`config.mk`:
```
export PLATFORM = ihp-sg13g2
export DESIGN_NAME = key_device
export DESIGN_NICKNAME = d
export VERILOG_FILES = /design/src/rtl/key_device_pkg.sv /design/src/rtl/key_debouncer.sv /design/src/rtl/key_device.sv
export SDC_FILE = /design/constraint.sdc
export NUM_CORES = 1
export LEC_CHECK = 0
export BUFFER_PORTS_ARGS = -buffer_cell sg13g2_buf_2
export CAP_MARGIN = 30
export CORE_MARGIN = 20
export CORE_UTILIZATION = 38
export DETAILED_ROUTE_END_ITERATION = 6
export PLACE_DENSITY = 0.89
export SETUP_SLACK_MARGIN = 0.4
export SLEW_MARGIN = 20
export SYNTH_ARGS = -nofsm -noshare
export SYNTH_HDL_FRONTEND = slang
export SYNTH_SLANG_ARGS = --single-unit
```
`constraint.sdc`:
```
create_clock -name clk -period 1.7 [get_ports clk]
set_input_delay 0.17 -clock clk [delete_from_list [all_inputs] [get_ports clk]]
set_output_delay 0.17 -clock clk [all_outputs]
set_load 0.03 [all_outputs]
```
`src/rtl/key_device_pkg.sv`:
```
// -----------------------------------------------------------------------------
// key_device_pkg
//   Shared definitions for the memory-mapped KEY peripheral:
//     - KEY_BITS     : number of push buttons (width of the key vector)
//     - ADDR_KDATA   : key data register address
//     - ADDR_KCTRL   : key control/status register address
//     - READY_BIT / OVERRUN_BIT / IE_BIT : KCTRL bit positions
//     - key_vec_t    : KEY_BITS-wide key vector, bit = 1 means pressed
//     - kctrl_word() : packs the status flags into a 32-bit KCTRL read word
//   Build option: KEYDEV_DEBOUNCE_EN (see key_debouncer.sv).
// -----------------------------------------------------------------------------
package key_device_pkg;

  localparam int KEY_BITS = 4;

  localparam logic [31:0] ADDR_KDATA = 32'hF000_0010;
  localparam logic [31:0] ADDR_KCTRL = 32'hF000_0110;

  localparam int READY_BIT   = 0;
  localparam int OVERRUN_BIT = 2;
  localparam int IE_BIT      = 8;

  typedef logic [KEY_BITS-1:0] key_vec_t;

  // Every bit other than the three flags reads back as zero.
  function automatic logic [31:0] kctrl_word(input logic ready,
                                             input logic overrun,
                                             input logic ie);
    logic [31:0] w;
    w              = '0;
    w[READY_BIT]   = ready;
    w[OVERRUN_BIT] = overrun;
    w[IE_BIT]      = ie;
    return w;
  endfunction

endpackage

```
`src/rtl/key_debouncer.sv`:
```
// -----------------------------------------------------------------------------
// key_debouncer
//   Synchronises the raw active-low KEY pins into the clk domain, inverts them
//   (internal 1 = pressed) and commits a new key state into kdata.
//
//   Build option KEYDEV_DEBOUNCE_EN:
//     defined   - the whole key vector must stay unchanged for DEBOUNCE_CYCLES
//                 consecutive samples before it is committed. Edge-to-commit
//                 latency is 2 (synchroniser) + DEBOUNCE_CYCLES + 1 cycles.
//     undefined - no filtering; kdata follows the synchronised keys with a
//                 3-cycle edge-to-commit latency. DEBOUNCE_CYCLES is unused.
//
// Ports:
//   clk     in   system clock
//   reset   in   asynchronous reset, active-low
//   key_in  in   raw KEY pins, active-low
//   kdata   out  committed key state, 1 = pressed
//   change  out  high for the single cycle whose clock edge commits a new kdata
// -----------------------------------------------------------------------------
module key_debouncer
  import key_device_pkg::*;
#(
  parameter int DEBOUNCE_CYCLES = 50000
) (
  input  logic     clk,
  input  logic     reset,
  input  key_vec_t key_in,
  output key_vec_t kdata,
  output logic     change
);

  // Two-flop synchroniser. Resets to all ones so that released buttons do not
  // look like a press right after reset.
  key_vec_t sync_1;
  key_vec_t sync_2;
  key_vec_t synced;

  always_ff @(posedge clk or negedge reset) begin
    if (!reset) begin
      sync_1 <= '1;
      sync_2 <= '1;
    end else begin
      sync_1 <= key_in;
      sync_2 <= sync_1;
    end
  end

  assign synced = ~sync_2;

`ifdef KEYDEV_DEBOUNCE_EN

  localparam int CNT_W = (DEBOUNCE_CYCLES > 1) ? $clog2(DEBOUNCE_CYCLES) : 1;
  localparam logic [CNT_W-1:0] CNT_LAST = CNT_W'(DEBOUNCE_CYCLES - 1);

  // candidate holds the vector currently being timed; counter counts how many
  // further samples matched it and saturates at CNT_LAST, so a long-held
  // state never re-triggers.
  key_vec_t         candidate;
  logic [CNT_W-1:0] counter;
  logic             stable;
  logic             window_done;

  assign stable      = (synced == candidate);
  assign window_done = (counter == CNT_LAST);

  // Combinational so the status logic sees the event on the same edge that
  // loads kdata.
  assign change = stable && window_done && (candidate != kdata);

  always_ff @(posedge clk or negedge reset) begin
    if (!reset) begin
      candidate <= '0;
      counter   <= '0;
      kdata     <= '0;
    end else if (!stable) begin
      candidate <= synced;
      counter   <= '0;
    end else if (!window_done) begin
      counter <= counter + 1'b1;
    end else if (candidate != kdata) begin
      kdata <= candidate;
    end
  end

`else

  // Window length is meaningless without the filter.
  localparam int unused_window = DEBOUNCE_CYCLES;

  assign change = (synced != kdata);

  always_ff @(posedge clk or negedge reset) begin
    if (!reset) begin
      kdata <= '0;
    end else begin
      kdata <= synced;
    end
  end

`endif

endmodule

```
`src/rtl/key_device.sv`:
```
// -----------------------------------------------------------------------------
// key_device
//   Memory-mapped KEY peripheral on the stage-2 data bus. Debounced key state
//   is readable at KDATA; committed changes set a ready flag (and overrun if
//   the previous change was never read) in KCTRL. irq = ready & ie, registered.
//
//   Build option KEYDEV_DEBOUNCE_EN enables the debounce window inside
//   key_debouncer; without it key changes are committed unfiltered.
//
// Ports:
//   clk       in   system clock
//   reset     in   asynchronous reset, active-low
//   abus      in   bus address (buffered ALU output)
//   dbus_in   in   bus write data
//   wren      in   bus write strobe
//   rden      in   bus read strobe (buffered memtoReg)
//   key_in    in   raw KEY pins, active-low
//   dbus_out  out  read data, zero whenever this block is not being read
//   irq       out  interrupt request
//
// Bus semantics: a transfer happens in every cycle where a strobe is high and
// abus decodes to one of our registers; there is no stall. wren has priority:
// with both strobes high the cycle is a write, dbus_out stays zero and no read
// side effect occurs. Read data is combinational in the addressing cycle; the
// KDATA read side effect (ready clear) and all writes take effect on the
// closing clock edge.
//
// KCTRL layout: bit0 ready (read-only), bit2 overrun (write 0 to clear,
// write 1 ignored), bit8 ie (read/write).
// -----------------------------------------------------------------------------
module key_device
  import key_device_pkg::*;
#(
  parameter int DBITS           = 32,
  parameter int DEBOUNCE_CYCLES = 50000
) (
  input  logic             clk,
  input  logic             reset,
  input  logic [DBITS-1:0] abus,
  input  logic [DBITS-1:0] dbus_in,
  input  logic             wren,
  input  logic             rden,
  input  key_vec_t         key_in,
  output logic [DBITS-1:0] dbus_out,
  output logic             irq
);

  localparam logic [DBITS-1:0] KDATA_ADDR = DBITS'(ADDR_KDATA);
  localparam logic [DBITS-1:0] KCTRL_ADDR = DBITS'(ADDR_KCTRL);

  key_vec_t kdata;
  logic     change;

  key_debouncer #(
    .DEBOUNCE_CYCLES(DEBOUNCE_CYCLES)
  ) u_debouncer (
    .clk    (clk),
    .reset  (reset),
    .key_in (key_in),
    .kdata  (kdata),
    .change (change)
  );

  // ---------------------------------------------------------------------------
  // Address decode
  // ---------------------------------------------------------------------------
  logic sel_kdata;
  logic sel_kctrl;
  logic bus_read;
  logic kdata_read;
  logic kctrl_write;

  assign sel_kdata   = (abus == KDATA_ADDR);
  assign sel_kctrl   = (abus == KCTRL_ADDR);
  assign bus_read    = rden && !wren;
  assign kdata_read  = bus_read && sel_kdata;
  assign kctrl_write = wren && sel_kctrl;

  // Only bits 2 and 8 of the write data are meaningful.
  logic unused_wdata;
  assign unused_wdata = ^{dbus_in[DBITS-1:IE_BIT+1],
                          dbus_in[IE_BIT-1:OVERRUN_BIT+1],
                          dbus_in[OVERRUN_BIT-1:0]};

  // ---------------------------------------------------------------------------
  // Status registers
  // ---------------------------------------------------------------------------
  logic ready_q;
  logic overrun_q;
  logic ie_q;
  logic irq_q;

  // A change arriving on the same edge as a KDATA read re-arms ready; the
  // read consumed the old value, so this is not an overrun.
  always_ff @(posedge clk or negedge reset) begin
    if (!reset) begin
      ready_q <= 1'b0;
    end else if (change) begin
      ready_q <= 1'b1;
    end else if (kdata_read) begin
      ready_q <= 1'b0;
    end
  end

  // Set beats a simultaneous write-0 clear so that a lost event is never hidden.
  always_ff @(posedge clk or negedge reset) begin
    if (!reset) begin
      overrun_q <= 1'b0;
    end else if (change && ready_q && !kdata_read) begin
      overrun_q <= 1'b1;
    end else if (kctrl_write && !dbus_in[OVERRUN_BIT]) begin
      overrun_q <= 1'b0;
    end
  end

  always_ff @(posedge clk or negedge reset) begin
    if (!reset) begin
      ie_q <= 1'b0;
    end else if (kctrl_write) begin
      ie_q <= dbus_in[IE_BIT];
    end
  end

  // Registered so irq is a clean flop output for the interrupt controller.
  always_ff @(posedge clk or negedge reset) begin
    if (!reset) begin
      irq_q <= 1'b0;
    end else begin
      irq_q <= ready_q && ie_q;
    end
  end

  assign irq = irq_q;

  // ---------------------------------------------------------------------------
  // Read mux: this slice is OR-combined with other devices, so it must drive
  // zero whenever it is not the addressed reader.
  // ---------------------------------------------------------------------------
  always_comb begin
    dbus_out = '0;
    if (bus_read && sel_kdata) begin
      dbus_out = DBITS'(kdata);
    end else if (bus_read && sel_kctrl) begin
      dbus_out = DBITS'(kctrl_word(ready_q, overrun_q, ie_q));
    end
  end

endmodule

```
# == Yosys cells after proc, flatten, opt, wreduce, memory -nomap -nowiden ==
# Index checks and enable logic that the tools add are counted.
# totals
out_inout_bits,33
word_cells,30
reg_bits,16
in_bits,72
# op_classes
muxes,6
bitwise_logic,1
n_eq_ne,3
n_reduce_logical,13
# ops
op,count
$eq A32 B32 Y1 const B,2
$mux W9,2
$logic_and A1 B1 Y1,8
$mux W1,4
$ne A4 B4 Y1,1
$not A4 Y4,1
$reduce_bool A2 Y1,2
$logic_not A1 Y1,3

# == Longest topological paths before layout ==
# Gate-level depths: netlist of run 1.
# depth
word_depth,6
depth_mapped,5
mapped_depth_nobuf,5

# == Hierarchy ==
# From an unflattened synthesis of run 1, not the netlist that was laid out.
# unflattened
cells_unflattened,95
hier_area_um2,1478.7
# modules_own_cells
module,seq_area_each_um2,cells_each,area_per_inst_um2,n_inst
key_device,196.0,74,800.2,1
key_debouncer,587.9,21,678.6,1

# == Worst setup path before layout of run 1 ==
# Ideal clock, no wire load.
# synth_path
kind,input to output
from,in abus[1]
to,out dbus_out[0]
arrival_time_ps,1086
path_buffers,0
t_required_ps,1530
path_slack_ps,444
stages,5
cell_sequence,nor4_2 nand4_1 nor4_2 nand2_2 o21ai_1
# synth_via
elab_chain_cells,4
elab_cells_between_ends,6
cone_classes,2 x eq/ne; 2 x mux; 2 x reduce/logical
# synth_lines
element,line,source
from (decl),key_device.sv:39,"input logic [DBITS-1:0] abus,"
$eq A32 B32 Y1,key_device.sv:74,assign sel_kctrl = (abus == KCTRL_ADDR);
$logic_and A1 B1 Y1,key_device.sv:143,end else if (bus_read && sel_kctrl) begin
$mux W9,key_device.sv:143,
$mux W9 (*),key_device.sv:141,if (bus_read && sel_kdata) begin
to (decl),key_device.sv:44,"output logic [DBITS-1:0] dbus_out,"
# Mark *: on every way between the ends. The rest lies on a longest branch, timed or not.

# == Final worst setup path of run 1 ==
# layout_path
from,in abus[9]
to,out dbus_out[2]
# The elaborated chain is that of the path after synthesis.

==> impl_metrics.ini, run 1 <==
[run_status]
outcome = complete, no violations

[logic_synthesis]
synth_area_um2 = 1490
ys_warn_count = 1
syn_area_per_cell_um2 = 15.6
synth_area_leader_cell = dfrbpq_1
synthCells = 96
synth-seq-cells = 16
synth_seq_area_share_pct = 52.5
synth_top_area_share_pct = 52.5
yosysMostFrequentCell = buf_1
synth_ff_type = dfrbpq_1
ys_types = 20
synth_commonest_cells = buf_1, dfrbpq_1, inv_1
ys_top_cells_by_area = dfrbpq_1, buf_1, inv_1

[drt]
drt-initial-drc-count = 25
totalWireLength_um = 4120
wl_per_cell_um = 26.5
drc = 0
vias = 735
postRouteAntennaNets = 0
detail_route.first_pass.iterations = 4
vias_per_cell = 4.74

[timing]
max_freq_mhz = 745
drv_fanout = 0
rsz0062_at_grt = yes
slew_violations = 0
setup_slack_ns = 0.358
worst_pin_slew_ns = 0.226
maxSlewHeadroom_pct = 91.0
fin_crit_ns = 1.34
timing.hold.ws_ns = 0.0940
tns_ns = 0
finalHoldViolCount = 0
fin_skew_ns = 0.000656
fin_crit_sh_pct = 79.0
setup_viol = 0

[pwr]
power_density_nw_per_um2 = 351
p_sw_w = 0.000139
internal_power_w = 0.000598
power.share.clock_pct = 18.4
p_sw_share_pct = 18.8
power_frac_seq_pct = 69.1
share_comb_of_total_power_pct = 12.6
power_leakage_nw = 103
irDropWorstVdd_mv = 4.22

[die]
core_area_um2 = 3540
die_area_um2 = 10500
die_x_um = 103
dieHeight_um = 103
initial_core_util_pct = 42.2
nWellTaps = 0
num_rows = 15
io_pins = 105

[critical_path]
crit_type = primary input to output pin
crit_path_end_kind = output pin
cp_num_buf_inv = 3
worstPathCellList = buf_16, nor4_2, nand4_1, nor4_2, buf_2, nand2_2, o21ai_1, buf_2
cp.required_ns = 1.53
slowest_delay_ns = 0.19
worst_ep_arrival_time_ns = 1.17
worstSetupStartpointType = primary input
worstPathMaxFanout = 5
cpLargestDelayFamily = simple AND/OR/NAND/NOR gates
cp_slowest_cell = nand4_1

[cts]
cts_tree = built
clk_pin_slew_worst_paths_ns = 0.05
cts_sinks = 16
clock_latency_ns = 0.18
cts-root-buf = buf_2
cts_max_level = 2
cts-buffers-inserted = 5
clockBufferDepth = 2
hold_buffers = 0

[grt]
use_metal4_pct = 0
track_usage_pct = 5.40
busiest_layer = Metal2
grt_pass1_wl_um = 5880
globalRoutemetal2Util_pct = 14.6
antenna_found_initial = 0
first_global_vias = 766
use_metal3_pct = 7.87
grt_overflow_total = 0
grt_max_degree = 9

[place]
pre_cts_ws_ns = 0.247
gp_congestion = 0.594
io_buffer_count = 47
dp_hpwl_um = 3540

[layout]
num_antenna_cells = 0
drive_above_1_share_pct = 37.4
final_nets = 229
area_delta_synth_final_pct = 40.6

[job]
cap_viol_max_count = 0

[hold_path]
hp-class = primary input to register
power groups by stage:
stage	logic, W	clock network, W	registers, W
floorplan	0.0000581	0	0.000514
global placement	0.0000814	0	0.000514
detailed placement	0.0000844	0	0.000515
CTS	0.0000883	0.000139	0.000509
global route	0.000100	0.000152	0.000509
finish	0.0000925	0.000135	0.000509
layer usage:
layer,routed length (µm),share of wire (%),vias to the layer above
Metal1,-,-,389
Metal3,1610,39,12
Metal5,0,0,-
Metal4,28,0.68,0
Metal2,2470,60,334
sequential cells by signal (all words and copies together), names as in the netlist:
register	cells
u_debouncer.kdata	4
u_debouncer.sync_1	4
u_debouncer.sync_2	4
ie_q	1
irq	1
overrun_q	1
ready_q	1
repair_timing:
action | in CTS | in global routing
endpoints found under the setup margin | 5 | 5
gates resized for setup | 8 | 1
setup buffers | 6 | 0
pin swaps | 5 | 4
layout by cell type (no fill, tap or decap), drive strengths merged:
| master | count |
|---|---|
| a21o | 2 |
| and2 | 4 |
| and3 | 1 |
| buf | 60 |
| dfrbpq | 16 |
| inv | 12 |
| mux2 | 1 |
| nand2 | 3 |
| nand3 | 3 |
| nand4 | 4 |
| nor2 | 4 |
| nor2b | 3 |
| nor3 | 3 |
| nor4 | 5 |
| o21ai | 3 |
| tielo | 27 |
| xnor2 | 4 |
metrics by stage:
stage | std cells | utilization [%] | cell area [µm²] | power (W)
3_3_place_gp | 144 | 54.5 | 1930 | 0.000595
2_1_floorplan | 122 | - | 1680 | 0.000572
4_1_cts | 155 | 59.3 | 2100 | 0.000736
6_report | 155 | 59.3 | 2100 | 0.000737
3_5_place_dp | 144 | 54.5 | 1930 | 0.000599
5_1_grt | 155 | 59.3 | 2100 | 0.000761
cells by family (layout without fill, tap and decap cells):
kind of cell	Yosys count	in the layout	synth area share, %
buffers and inverters	39	72	17.5
and+or+nand+nor	30	30	20.9
DFF	16	16	52.5
AOI/OAI and AO/OA	5	5	3.52
xor gates and xnor gates	4	4	3.89
other	1	27	0.486
muxes	1	1	1.22
final timing paths:
path / startpoint / to / slack, ns / depth (start not counted)
setup / recovery: abus[9] / dbus_out[2] / 0.36 / 8
hold / removal: key_in[2] / u_debouncer.sync_1[2] / 0.09 / 2
setup reg to reg: u_debouncer.kdata[0] / overrun_q / 1.00 / 4
hold reg to reg: u_debouncer.sync_1[0] / u_debouncer.sync_2[0] / 0.20 / 0
max in group asynchronous: reset / u_debouncer.kdata[0] / 1.04 / 3
min in group asynchronous: reset / u_debouncer.sync_1[3] / 0.20 / 1
final cells by class:
cell class / instances / area [µm²]
fillers: 192 / 1440
flip-flops and latches: 16 / 784
repair buffers: 55 / 566
multi-input cells: 40 / 443
tie cells: 27 / 196
inverters: 12 / 65.3
clock buffers: 5 / 45.4
No activity file was read; power rests on OpenSTA's default activity.
==> run 2, diff against run 1 <==
Settings changed: CORE_UTILIZATION 38 to 36, PLACE_DENSITY 0.89 to 0.85.
Clock period 1.7 ns to 1.37 ns, I/O delays scaled along.
==> run 2 against run 1 <==
Against the previous run:
- clock-buffer cell count unchanged
- wire length is 1.8% lower
- first-iteration DRC count rose to 2.5 times the previous value
- power up 25%
- die area increased by 3.4%
- clock skew grew 0.0071 ns
- largest cell class unchanged
- combinational power increased by 32%
- highest routed layer unchanged
==> impl_metrics.ini, run 2 (synthesized netlist as in run 1, its figures left out) <==
[layout]
mostFrequentLayoutCells = buf_2, tielo, dfrbpq_1
final_nets = 235
num_antenna_cells = 0
final_common_cell = buf_2
drive_above_1_share_pct = 40.4
nFillCells = 205
reg_top3 = u_debouncer.kdata: 4 flops, u_debouncer.sync_1: 4 flops, u_debouncer.sync_2: 4 flops
multi_input_area_um2 = 464
final_area_um2 = 2200
area_delta_synth_final_pct = 47.6
regArea_um2 = 784

[cts]
clock_latency_ns = 0.18
clockBufferDepth = 2
clk_pin_slew_worst_paths_ns = 0.04
cts-root-buf = buf_2
cts-buffers-inserted = 5
cts_tree = built
cts_sinks = 16
hold_buffers = 0
cts_max_level = 2

[hold_path]
holdCritStartpoint = key_in[3]
hp-class = primary input to register

[grt]
track_usage_pct = 5.20
grt_max_degree = 9
grt_pass1_wl_um = 5770
first_global_vias = 794
antenna_found_initial = 0
grt_overflow_total = 0

[pwr]
p_sw_share_pct = 18.6
irDropWorstVdd_mv = 3.10
power.share.clock_pct = 18.2
power_leakage_nw = 120
power_density_nw_per_um2 = 417
power_frac_seq_pct = 68.6
internal_power_w = 0.000748
share_comb_of_total_power_pct = 13.2
p_sw_w = 0.000171

[die]
io_pins = 105
num_rows = 16
initial_core_util_pct = 38.7
die_area_um2 = 10900
nWellTaps = 0
dieHeight_um = 104
core_area_um2 = 3860
die_x_um = 104

[drt]
detail_route.first_pass.iterations = 4
vias = 749
drc = 0
postRouteAntennaNets = 0
top_layer = Metal4
vias_per_cell = 4.65
totalWireLength_um = 4040
wl_per_cell_um = 25.1
wl_metal3_um = 1670
dr_wl_metal4_um = 49
drt-initial-drc-count = 63
wl_metal2_um = 2320

[run_status]
outcome = complete, no violations

[timing]
max_freq_mhz = 790
fin_crit_ns = 1.27
slew_violations = 0
fin_crit_sh_pct = 92.4
worst_pin_slew_ns = 0.223
finalHoldViolCount = 0
rsz0062_at_grt = yes
maxSlewHeadroom_pct = 91.1
drv_fanout = 0
fin_skew_ns = 0.00771
tns_ns = 0
setup_viol = 0

[critical_path]
worstSetupStartpointType = primary input
crit_type = primary input to output pin
cp.required_ns = 1.23
worstPathMaxFanout = 4
worst_ep_arrival_time_ns = 1.13
crit_path_end_kind = output pin
worstReg2RegStart = u_debouncer.kdata[1]
crit_path_start = abus[6]

[place]
io_buffer_count = 47
dp_hpwl_um = 3330
gp_congestion = 0.620
dpl_cell_area_um2 = 1940

[job]
cap_viol_max_count = 0
run 2: area by class of cell:
class,instances,area share [%]
Timing Repair Buffer,61,29.5
Multi-Input combinational cell,40,21.1
Inverter,12,2.96
Clock buffer,5,2.06
Sequential cell,16,35.6
Tie cell,27,8.89
run 2: metal layers:
layer / vias to the layer above / track usage [%]
Metal1: 400 / -
Metal2: 338 / 13.9
Metal3: 11 / 7.77
Metal4: 0 / 0
Metal5: - / 0
run 2: metrics by stage:
step	hold WS [ns]	setup WS (ns)	instances	power (W)	util [%]
global route	0.0500	0.0236	161	0.000951	57.1
detailed placement	0.187	0.0593	145	0.000743	50.2
global placement	0.185	0.0895	145	0.000739	50.2
CTS	0.0629	0.130	160	0.000914	55.5
finish	0.0686	0.105	161	0.000920	57.1
floorplan	0.184	0.183	122	0.000709	-
run 2: timing repair:
action                     in CTS  in global routing
hold endpoints to repair        0                  0
pin swaps                       6                  2
resized for setup               8                  5
setup endpoints to repair       6                  8
setup buffers                  10                  1
run 2: power by group through the flow:
stage	logic (W)	clock network, W	registers (W)
2_1_floorplan	0.0000721	0	0.000637
3_3_place_gp	0.000101	0	0.000638
3_5_place_dp	0.000105	0	0.000638
4_1_cts	0.000113	0.000171	0.000631
5_1_grt	0.000131	0.000189	0.000631
6_report	0.000122	0.000167	0.000631
run 2: critical path, cell delays in order:
cell and delay [ns]:
buf_2 0.06, nor4_2 0.13, nand4_1 0.16, nor4_2 0.18
buf_2 0.13, nand2_2 0.06, o21ai_1 0.11, buf_2 0.15
run 2: final timing paths:
check | to | slack, ns | depth (start not counted)
max | dbus_out[2] | 0.10 | 8
min | u_debouncer.sync_1[3] | 0.07 | 2
max reg2reg | overrun_q | 0.67 | 4
min reg2reg | u_debouncer.sync_2[3] | 0.20 | 0
max in group asynchronous | ie_q | 0.94 | 2
min in group asynchronous | u_debouncer.sync_1[0] | 0.15 | 1
==> run 3, diff against run 2 <==
Clock period 1.37 ns to 1.2 ns, I/O delays scaled along.
==> run 3 against run 2 <==
Against the previous run:
- the run now ends with setup timing unresolved
- via count decreased by 2.5%
- die area unchanged
- final area increased by 0.90%
- power increased by 14%
- register-to-register slack got worse by 0.18 ns
- clock-buffer cell count unchanged
- sequential power increased by 14%
- wire length decreased by 0.72%
==> impl_metrics.ini, run 3 (synthesized netlist as in run 1, its figures left out) <==
[run_status]
outcome = finished with violations
violations = setup timing

[die]
initial_core_util_pct = 38.7
die_x_um = 104
io_pins = 105
dieHeight_um = 104
die_area_um2 = 10900
nWellTaps = 0
core_area_um2 = 3860
num_rows = 16

[drt]
wl_per_cell_um = 25.1
detail_route.first_pass.iterations = 4
drt-initial-drc-count = 46
drc = 0
dr_wl_metal4_um = 38
postRouteAntennaNets = 0
vias = 730
totalWireLength_um = 4010
vias_per_cell = 4.56
wl_metal2_um = 2320
wl_metal3_um = 1650

[cts]
cts_tree = built
clock_latency_ns = 0.17
cts-root-buf = buf_2
clk_pin_slew_worst_paths_ns = 0.04
cts_max_level = 2
cts-buffers-inserted = 5
cts_sinks = 16
clockBufferDepth = 2

[timing]
maxSlewHeadroom_pct = 91.4
drv_fanout = 0
setup_slack_ns = -0.0506
setup_viol = 3
rsz0062_at_grt = yes
timing.hold.ws_ns = 0.0462
fin_crit_ns = 1.25
fin_skew_ns = 0.000927
fin_crit_sh_pct = 104
finalHoldViolCount = 0
worst_pin_slew_ns = 0.214
max_freq_mhz = 800
slew_violations = 0

[place]
dp_hpwl_um = 3400
io_buffer_count = 47
dpl_cell_area_um2 = 1970
gp_congestion = 0.595

[critical_path]
cp.required_ns = 1.08
crit_path_end_kind = output pin
crit_type = primary input to output pin
worst_ep_arrival_time_ns = 1.13
worstPathMaxFanout = 4
slowest_delay_ns = 0.18
worstPathCellList = buf_16, nor4_2, nand4_1, nor4_2, buf_2, nand2_2, o21ai_1, buf_2
cp_slowest_cell = nand4_1
worstSetupStartpointType = primary input

[pwr]
p_sw_w = 0.000189
share_comb_of_total_power_pct = 13.5
power.share.clock_pct = 17.6
power_leakage_nw = 119
power_frac_seq_pct = 68.9
p_sw_share_pct = 18.1
internal_power_w = 0.000857
power_density_nw_per_um2 = 470
irDropWorstVdd_mv = 4.44

[hold_path]
hp-class = primary input to register

[layout]
final_common_cell = buf_2
final_area_um2 = 2220
reg_top3 = u_debouncer.kdata: 4 flops, u_debouncer.sync_1: 4 flops, u_debouncer.sync_2: 4 flops
num_antenna_cells = 0
area_delta_synth_final_pct = 49.0
nFillCells = 208
drive_above_1_share_pct = 40.0
utilization_pct = 57.6
mostFrequentLayoutCells = buf_2, tielo, dfrbpq_1
final_nets = 234

[grt]
first_global_vias = 760
grt_max_degree = 9
grt_pass1_wl_um = 5830
antenna_found_initial = 0
grt_overflow_total = 0
track_usage_pct = 5.32

[job]
cap_viol_max_count = 0
run 3: cell types whose count changed in the layout (fill, tap and decap cells not counted), sizes merged:
cell,delta
buf,-1
run 3: area by class of cell:
| cell class | count | area, µm² | share of cell area, % |
|---|---|---|---|
| Clock buffer | 5 | 45.4 | 2.04 |
| Tie cell | 27 | 196 | 8.81 |
| Multi-Input combinational cell | 40 | 464 | 20.9 |
| Sequential cell | 16 | 784 | 35.2 |
| Timing Repair Buffer | 60 | 670 | 30.1 |
| Inverter | 12 | 65.3 | 2.94 |
run 3: power by group through the flow:
stage | clock network, W | logic, W | registers [W]
2_1_floorplan | 0 | 0.0000825 | 0.000728
3_3_place_gp | 0 | 0.000117 | 0.000728
3_5_place_dp | 0 | 0.000121 | 0.000729
4_1_cts | 0.000192 | 0.000136 | 0.000721
5_1_grt | 0.000210 | 0.000153 | 0.000721
6_report | 0.000184 | 0.000142 | 0.000721
run 3: timing repair:
item / in CTS / in global routing
gates cloned: 0 / 0
setup endpoints to repair: 8 / 8
gates resized for setup: 14 / 1
hold buffers: 0 / 0
setup buffers: 6 / 1
pin swaps: 10 / 5
run 3: path summary, 6_finish.rpt:
check	startpoint	to	slack, ns	cells after the start
min in group asynchronous	reset	u_debouncer.sync_1[2]	0.13	1
hold / removal	key_in[3]	u_debouncer.sync_1[3]	0.05	2
setup reg to reg	u_debouncer.kdata[0]	overrun_q	0.49	4
setup / recovery	abus[9]	dbus_out[0]	-0.05	8
hold reg to reg	u_debouncer.sync_1[2]	u_debouncer.sync_2[2]	0.20	0
max in group asynchronous	reset	u_debouncer.kdata[0]	0.79	2
run 3: layer usage:
metal | share of wire (%) | global-route usage, %
Metal2 | 58 | 14.4
Metal4 | 0.95 | 0
Metal5 | 0 | 0
Metal3 | 41 | 7.77
run 3: through the flow:
step / total power [W] / instances / setup WS (ns) / TNS, ns
after CTS: 0.00105 / 159 / -0.0125 / -0.0210
after detailed placement: 0.000850 / 148 / -0.0300 / -0.0842
after global routing: 0.00108 / 160 / -0.121 / -0.470
after floorplan: 0.000810 / 122 / 0.0475 / 0
final: 0.00105 / 160 / -0.0506 / -0.119
after global placement: 0.000845 / 148 / 0.0181 / 0
run 3: worst max-delay path: cells and delay by family:
family | cells | cell delay [ns]
AOI/OAI and AO/OA | 1 | 0.11
buffers and inverters | 3 | 0.34
and+or+nand+nor | 4 | 0.57
